File: config.mk
export PLATFORM = ihp-sg13g2
export DESIGN_NAME = weight_guard
export DESIGN_NICKNAME = d
export VERILOG_FILES = /design/src/rtl/weight_guard.sv
export SDC_FILE = /design/constraint.sdc
export NUM_CORES = 1
export LEC_CHECK = 0
export BUFFER_PORTS_ARGS = -buffer_cell sg13g2_buf_2
export CAP_MARGIN = 20
export CORE_MARGIN = 20
export CORE_UTILIZATION = 29
export DETAILED_ROUTE_END_ITERATION = 16
export GPL_TIMING_DRIVEN = 0
export SLEW_MARGIN = 20
export SYNTH_ARGS = -nofsm -noshare
export SYNTH_HDL_FRONTEND = slang
export SYNTH_SLANG_ARGS = --single-unit
File: constraint.sdc
create_clock -name clk -period 2.9 [get_ports clk]
set_input_delay 0.58 -clock clk [delete_from_list [all_inputs] [get_ports clk]]
set_output_delay 0.58 -clock clk [all_outputs]
set_load 0.02 [all_outputs]
File: src/rtl/weight_guard.sv
`default_nettype none
// ============================================================================
//  Module   : weight_guard
//  Purpose  : Debounced warn/overload classifier with hysteresis for cabin
//             load-cell samples; door-hold request and saturating event count.
//             Optional moving-average front end enabled by WEIGHT_AVG_EN.
//  Revision : 1.0  initial release
// ============================================================================
module weight_guard #(
    parameter int W_WIDTH    = 12,
    parameter int LIMIT      = 800,
    parameter int WARN_LEVEL = 720,
    parameter int HYST       = 40,
    parameter int DEBOUNCE   = 4,
    parameter int AVG_LOG2   = 2
) (
    input  logic               clk,
    input  logic               reset,
    input  logic               sample_valid,
    input  logic [W_WIDTH-1:0] sample,
    input  logic               clear,
    output logic [W_WIDTH-1:0] weight_value,
    output logic               weight_warn,
    output logic               weight_limit_exceeded,
    output logic               door_hold,
    output logic [1:0]         state,
    output logic [7:0]         overload_count
);

    localparam int c_CNT_W = $clog2(DEBOUNCE + 1);
    localparam int c_CMP_W = W_WIDTH + 1;

    localparam logic [c_CMP_W-1:0] c_LIMIT    = c_CMP_W'(LIMIT);
    localparam logic [c_CMP_W-1:0] c_WARN     = c_CMP_W'(WARN_LEVEL);
    localparam logic [c_CMP_W-1:0] c_WARN_REL = c_CMP_W'(WARN_LEVEL - HYST);
    localparam logic [c_CMP_W-1:0] c_OVER_REL = c_CMP_W'(LIMIT - HYST);
    localparam logic [c_CNT_W-1:0] c_DEB      = c_CNT_W'(DEBOUNCE);

    localparam logic [1:0] c_ST_OK   = 2'b00;
    localparam logic [1:0] c_ST_WARN = 2'b01;
    localparam logic [1:0] c_ST_OVER = 2'b10;

    generate
        if (WARN_LEVEL > LIMIT || HYST > WARN_LEVEL || DEBOUNCE == 0 || AVG_LOG2 < 0) begin : g_param_err
            $error("weight_guard: illegal parameter combination");
        end
    endgenerate

    logic [1:0]         r_state;
    logic [1:0]         w_state_nxt;
    logic [c_CNT_W-1:0] r_cnt;
    logic [c_CNT_W-1:0] w_cnt_nxt;
    logic [c_CNT_W-1:0] w_cnt_inc;
    logic [7:0]         r_ovl_cnt;
    logic [7:0]         w_ovl_nxt;
    logic [W_WIDTH-1:0] r_value;
    logic [W_WIDTH-1:0] w_v;
    logic [c_CMP_W-1:0] w_v_ext;

`ifdef WEIGHT_AVG_EN
    localparam int c_N     = 1 << AVG_LOG2;
    localparam int c_SUM_W = W_WIDTH + AVG_LOG2;

    logic [c_SUM_W-1:0] w_sum;

    generate
        if (c_N > 1) begin : g_avg_buf
            // History holds the previous c_N-1 accepted samples; the current one is added live.
            logic [W_WIDTH-1:0] r_hist [c_N-1];

            always_ff @(posedge clk) begin
                if (reset) begin
                    for (int i = 0; i < c_N - 1; i++) r_hist[i] <= '0;
                end else if (sample_valid && !clear) begin
                    r_hist[0] <= sample;
                    for (int i = 1; i < c_N - 1; i++) r_hist[i] <= r_hist[i-1];
                end
            end

            always_comb begin
                w_sum = c_SUM_W'(sample);
                for (int i = 0; i < c_N - 1; i++) w_sum = w_sum + c_SUM_W'(r_hist[i]);
            end
        end else begin : g_avg_pass
            assign w_sum = c_SUM_W'(sample);
        end
    endgenerate

    assign w_v = W_WIDTH'(w_sum >> AVG_LOG2);
`else
    assign w_v = sample;
`endif

    assign w_v_ext   = {1'b0, w_v};
    assign w_cnt_inc = r_cnt + c_CNT_W'(1);

    always_ff @(posedge clk) begin
        if (reset) begin
            r_state   <= c_ST_OK;
            r_cnt     <= '0;
            r_ovl_cnt <= '0;
            r_value   <= '0;
        end else begin
            r_state   <= w_state_nxt;
            r_cnt     <= w_cnt_nxt;
            r_ovl_cnt <= w_ovl_nxt;
            if (sample_valid && !clear) r_value <= w_v;
        end
    end

    always_comb begin
        w_state_nxt = r_state;
        w_cnt_nxt   = r_cnt;
        w_ovl_nxt   = r_ovl_cnt;
        if (clear) begin
            w_state_nxt = c_ST_OK;
            w_cnt_nxt   = '0;
        end else if (sample_valid) begin
            case (r_state)
                c_ST_OK, c_ST_WARN: begin
                    if (w_v_ext > c_LIMIT) begin
                        if (w_cnt_inc == c_DEB) begin
                            w_state_nxt = c_ST_OVER;
                            w_cnt_nxt   = '0;
                            if (r_ovl_cnt != 8'hFF) w_ovl_nxt = r_ovl_cnt + 8'd1;
                        end else begin
                            w_cnt_nxt = w_cnt_inc;
                        end
                    end else begin
                        w_cnt_nxt = '0;
                        if (r_state == c_ST_OK && w_v_ext >= c_WARN)
                            w_state_nxt = c_ST_WARN;
                        else if (r_state == c_ST_WARN && w_v_ext < c_WARN_REL)
                            w_state_nxt = c_ST_OK;
                    end
                end
                c_ST_OVER: begin
                    if (w_v_ext < c_OVER_REL) begin
                        if (w_cnt_inc == c_DEB) begin
                            w_state_nxt = (w_v_ext >= c_WARN_REL) ? c_ST_WARN : c_ST_OK;
                            w_cnt_nxt   = '0;
                        end else begin
                            w_cnt_nxt = w_cnt_inc;
                        end
                    end else begin
                        w_cnt_nxt = '0;
                    end
                end
                default: begin
                    // Unreachable encoding recovers to OK.
                    w_state_nxt = c_ST_OK;
                    w_cnt_nxt   = '0;
                end
            endcase
        end
    end

    assign state                 = r_state;
    assign weight_value          = r_value;
    assign overload_count        = r_ovl_cnt;
    assign weight_warn           = (r_state == c_ST_WARN) || (r_state == c_ST_OVER);
    assign weight_limit_exceeded = (r_state == c_ST_OVER);
    assign door_hold             = (r_state == c_ST_OVER);

endmodule
`default_nettype wire

# --- Word level (Yosys, flattened, before mapping) ---
# Index checks and enable logic that the tools add are counted.
totals:
  word_cells: 42
  reg_bits: 25
  input_bits: 16
  output_inout_bits: 25
op_classes:
  addsub: 2
  n_reduce_logical: 10
  n_eq_ne: 8
  mux: 12
  magnitude_cmp: 5
  n_bitwise: 1
op_table:
  columns: ["op", "count"]
  rows:
  - ["$ge 12x10->1 const B", 2]
  - ["$lt 12x10->1 const B", 2]
  - ["$gt 12x10->1 const B", 1]
  - ["$mux 2", 6]
  - ["$mux 3", 3]
  - ["$add 8x1->8 const B", 1]
  - ["$ne 8x8->1 const B", 1]
  - ["$pmux 3 s2", 1]
  - ["$reduce_and 6->1", 1]
  - ["$reduce_and 5->1", 1]
  - ["$ne 2x1->1 const B", 2]
  - ["$ne 4x4->1 const B", 1]
  - ["$pmux 2 s2", 1]
  - ["$reduce_or 2->1", 2]
  - ["$add 3x1->3 const B", 1]
  - ["$eq 3x3->1 const B", 1]
  - ["$logic_and 1x1->1", 3]
  - ["$ne 3x3->1 const B", 1]
  - ["$eq 2x1->1 const B", 1]
  - ["$eq 2x2->1 const B", 1]
  - ["$logic_not 2->1", 1]
  - ["$logic_not 1->1", 1]
  - ["$logic_or 1x1->1", 1]
  - ["$mux 1", 1]
  - ["$not 1->1", 1]

# --- Depth between registers and ports, before layout ---
logic_depth:
  ltp_word: 6
  ltp_mapped: 7
  mapped_depth_nobuf: 6

# --- Worst setup path after synthesis ---
# No wires, ideal clock.
synth_path:
  path_type: "input port to flip-flop"
  startpoint: "input port sample[3]"
  endpoint: "register r_state[0] (netlist: state[0])"
  stages: 7
  t_arrival_ps: 1319
  slack_ps: 1462
  required_ps: 2782
  setup_ps: 118
  path_buffers: 1
  path_cell_list: "nor4_2 > a221oi_1 > o21ai_1 > buf_4 > nor2b_2 > a21oi_2 > mux2_1"
synth_between:
  elab_chain_cells: 5
  word_cells_on_any_way: 17
  cone_classes: "order compare (5); eq/ne (3); mux (6); reduce/logical (3)"
synth_lines:
  columns: ["item", "line", "source"]
  rows:
  - ["from (decl)", "20", "input logic [W_WIDTH-1:0] sample,"]
  - ["$ge 12x10->1, on equally long branches", "140, 131", null]
  - ["$mux 1 or $logic_and 1x1->1 (tied branches)", "140, 131", null]
  - ["$mux 2, on equally long branches", "139, 131", null]
  - ["$mux 2, on equally long branches", "138, 121", null]
  - ["$pmux 2 s2", "119", "case (r_state)"]
  - ["to (signal assigned)", "99", "r_state <= c_ST_OK;"]
  - ["to (signal assigned)", "104", "r_state <= w_state_nxt;"]
  - ["to (decl)", "49", "logic [1:0] r_state;"]
# Several ways; a longest one is shown, not always the timed one. The select of a mux whose other input is x is not followed.
# A chain may end at the register's enable or synchronous reset.

# --- Worst setup path in the final report ---
layout_path:
  startpoint: "register r_state[1] (netlist: state[1])"
  endpoint: "output port weight_limit_exceeded"
layout_between:
  elab_chain_cells: 1
layout_lines:
  columns: ["item", "line", "source"]
  rows:
  - ["$eq 2x2->1", "162", "assign weight_limit_exceeded = (r_state == c_ST_OVER);"]
  - ["to (decl)", "24", "output logic weight_limit_exceeded,"]
# Every way passes these cells.

==> reports/results.tsv <==
metric	value	unit
CP endpoint kind	primary output	
WL/cell	21.2	um
total power	0.674	mW
Hold EP	r_cnt[2]	
r2r worst-path depth	8	
Critical Path Source	state[1]	
hold buffers post-CTS	0	
n_taps	0	
Syn-to-layout area delta	26.6	%
Cell Chain, Critical Path	buf_8 > buf_1 > nor2b_1 > buf_1 > buf_2	
largest net degree at the start of global routing	9	
relative slew slack	0.885	
max-fanout violation count	0	
RSZ-0062 raised after global routing	no	
leakage power	313	nW
# setup viols final	0	
top cells by count, synth	nand2_1 (33), dfrbpq_1 (25), a21oi_1 (18)	
final worst path period share	0.565	
capturing point of the worst reg2reg path	overload_count[2]	
final hold violations	0	
I/O Buffers	40	
Die Footprint	17700	um2
Critical Path RT	2320	ps
number of DRC markers in iteration 0	59	
R2R Setup Slk	1670	ps
Syn Inst Count	165	
drt drc	0	
die height	133	um
routability cong.	0.504	
FMAX	611	MHz
Antenna diodes	0	
worst skew pair latency	200	ps
slowest stage cell, crit path	nor2b_1	
CTS H-tree lvls	2	
post-synthesis sequential area ratio	0.486	
Num Clock Sinks	25	
initial antenna violation count	0	
fin nets	258	
GRT Residual Overflow	0	
FILL cells	524	
power density over the cells	211	nW/um2
hold path startpoint	r_cnt[2]	
clock input transition at the sequential cells of the worst setup and hold paths	50	ps
num ports	41	
WS Path Type	reg2out	
synthesized flop and latch total	25	
startpoint types	register	
# Post-CTS Setup Buffers	0	
Area contributors post-synth	dfrbpq_1 (49%), nand2_1 (9.5%), a21oi_1 (6.5%), nor2_1 (4.0%), xnor2_1 (4.0%)	
CP most frequent cell	buf_1	
Die Wd	133	um
DRT Metal2 WL	2770	um
Worst-Margin Slew	288	ps
CTS tree	built	
CP Depth	5	
worst vdd rail ir drop	0.00152	V
Tmin final	1640	ps
Crit Reg-Reg Startpoint	r_cnt[0]	
CTS Root Cell	buf_4	
CTS max path bufs	2	
vias per cell	5.17	
Mapped Avg Cell Area	15.3	um2
Initial Utilization	0.313	
Core Footprint	8050	um2
max cap viols	0	
buffers and inverters on the worst path	4	
worst path arrival time	1060	ps
first-pass GRT wire length	8040	um
Metal3 WL	2330	um
delay-heaviest family, CP	buffers and inverters	
Fin Setup TNS	0	ps
Top FF cell, synth	dfrbpq_1	
most frequent cell after synthesis	nand2_1	
Largest stage delay, worst path	220	ps
Metal4 wire len	45	um
run status	completed	
Overall Global Routing Usage	0.0413	
CTS Buf Count	5	
Crit Path Max Fanout	8	
number of cell rows	23	
Post-CTS Resized	0	
vias in the first global route	1301	
routed wire length	5150	um
Mapped Area	2520	um2
post-route ant nets	0	
Tightest Hold Check Type	reg2reg	
post-DP HPWL	4130	um
post-synth top area share	0.486	
synth unique cells	32	
Synth warnings	1	
clock skew	3.42	ps
cell taking the most area after synthesis	dfrbpq_1	
fin. max-slew vios	0	
WHS Path Cells	2	
DRT Pass-1 Iters	4	
layout cell share with drive strength beyond 1	0.214	
via count	1256	
[worst reg2reg max path, stage delays in order, from the launching register on]
cell,delay [ps]
dfrbpq_1,230
nand2_1,90
nor2_1,100
o21ai_1,70
buf_4,90
buf_1,150
nor4_1,210
xnor2_1,130
nor2_1,40
[how the worst max path moves through the flow]
stage                       endpoint
2_1_floorplan               state[0]
3_5_place_dp                state[0]
3_3_place_gp       overload_count[2]
6_report       weight_limit_exceeded
4_1_cts        weight_limit_exceeded
5_1_grt        weight_limit_exceeded
[power breakdown]
group          switching, mW  internal, mW
Combinational         0.0326        0.0192
Clock                 0.0778        0.0669
Sequential           0.00266         0.474
Total                  0.113         0.560
[cell families after synthesis]
kind of cell | after synthesis | share of synthesized area
multiplexers | 1 | 0.00720
other | 1 | 0.00288
XOR/XNOR | 8 | 0.0461
AO/OA/AOI/OAI | 30 | 0.118
flip-flops | 25 | 0.486
AND/OR/NAND/NOR | 81 | 0.282
buffers and inverters | 19 | 0.0583
[metal layers]
layer   up-vias  share of wire  global-route usage
Metal2      542           0.54               0.102
Metal4        0         0.0087                   0
Metal1      703              -                   -
Metal5        -              0                   0
Metal3       11           0.45              0.0673
[sequential cells by signal, summed over array words and instances, names as in the netlist]
signal and cells:
state 2, overload_count 8, r_cnt 3, weight_value 12
[stage by stage]
step | instance area (um2) | std cells | hold slack [ps] | setup slack, ps | utilization
detailed placement | 3100 | 235 | 274 | 1090 | 0.385
CTS | 3190 | 243 | 290 | 1240 | 0.396
finish | 3190 | 243 | 285 | 1260 | 0.396
global placement | 3060 | 229 | 267 | 1280 | 0.380
global route | 3190 | 243 | 310 | 1180 | 0.396
floorplan | 2690 | 189 | 255 | 1460 | -
[area by class of cell]
| type | count | area, um2 | share of cell area |
|---|---|---|---|
| buffer | 10 | 98.0 | 0.0307 |
| clock buffer | 5 | 72.6 | 0.0228 |
| clock inverter | 3 | 16.3 | 0.00512 |
| inverter | 9 | 49.0 | 0.0154 |
| multi-input combinational | 120 | 1140 | 0.358 |
| sequential | 25 | 1220 | 0.384 |
| tie | 25 | 181 | 0.0569 |
| timing repair buffer | 46 | 406 | 0.127 |
[cells in the final DEF (no fill, tap or decap), drive strengths merged, types with 5 or more instances in the layout]
master	netlist	final
buf	10	61
nand2	33	33
dfrbpq	25	25
tiehi	1	25
a21oi	19	19
nor2	14	14
inv	9	12
nor3	8	8
xnor2	7	7
o21ai	6	6
nor4	6	6
nand3	5	5
No activity file was read; power rests on OpenSTA's default activity.
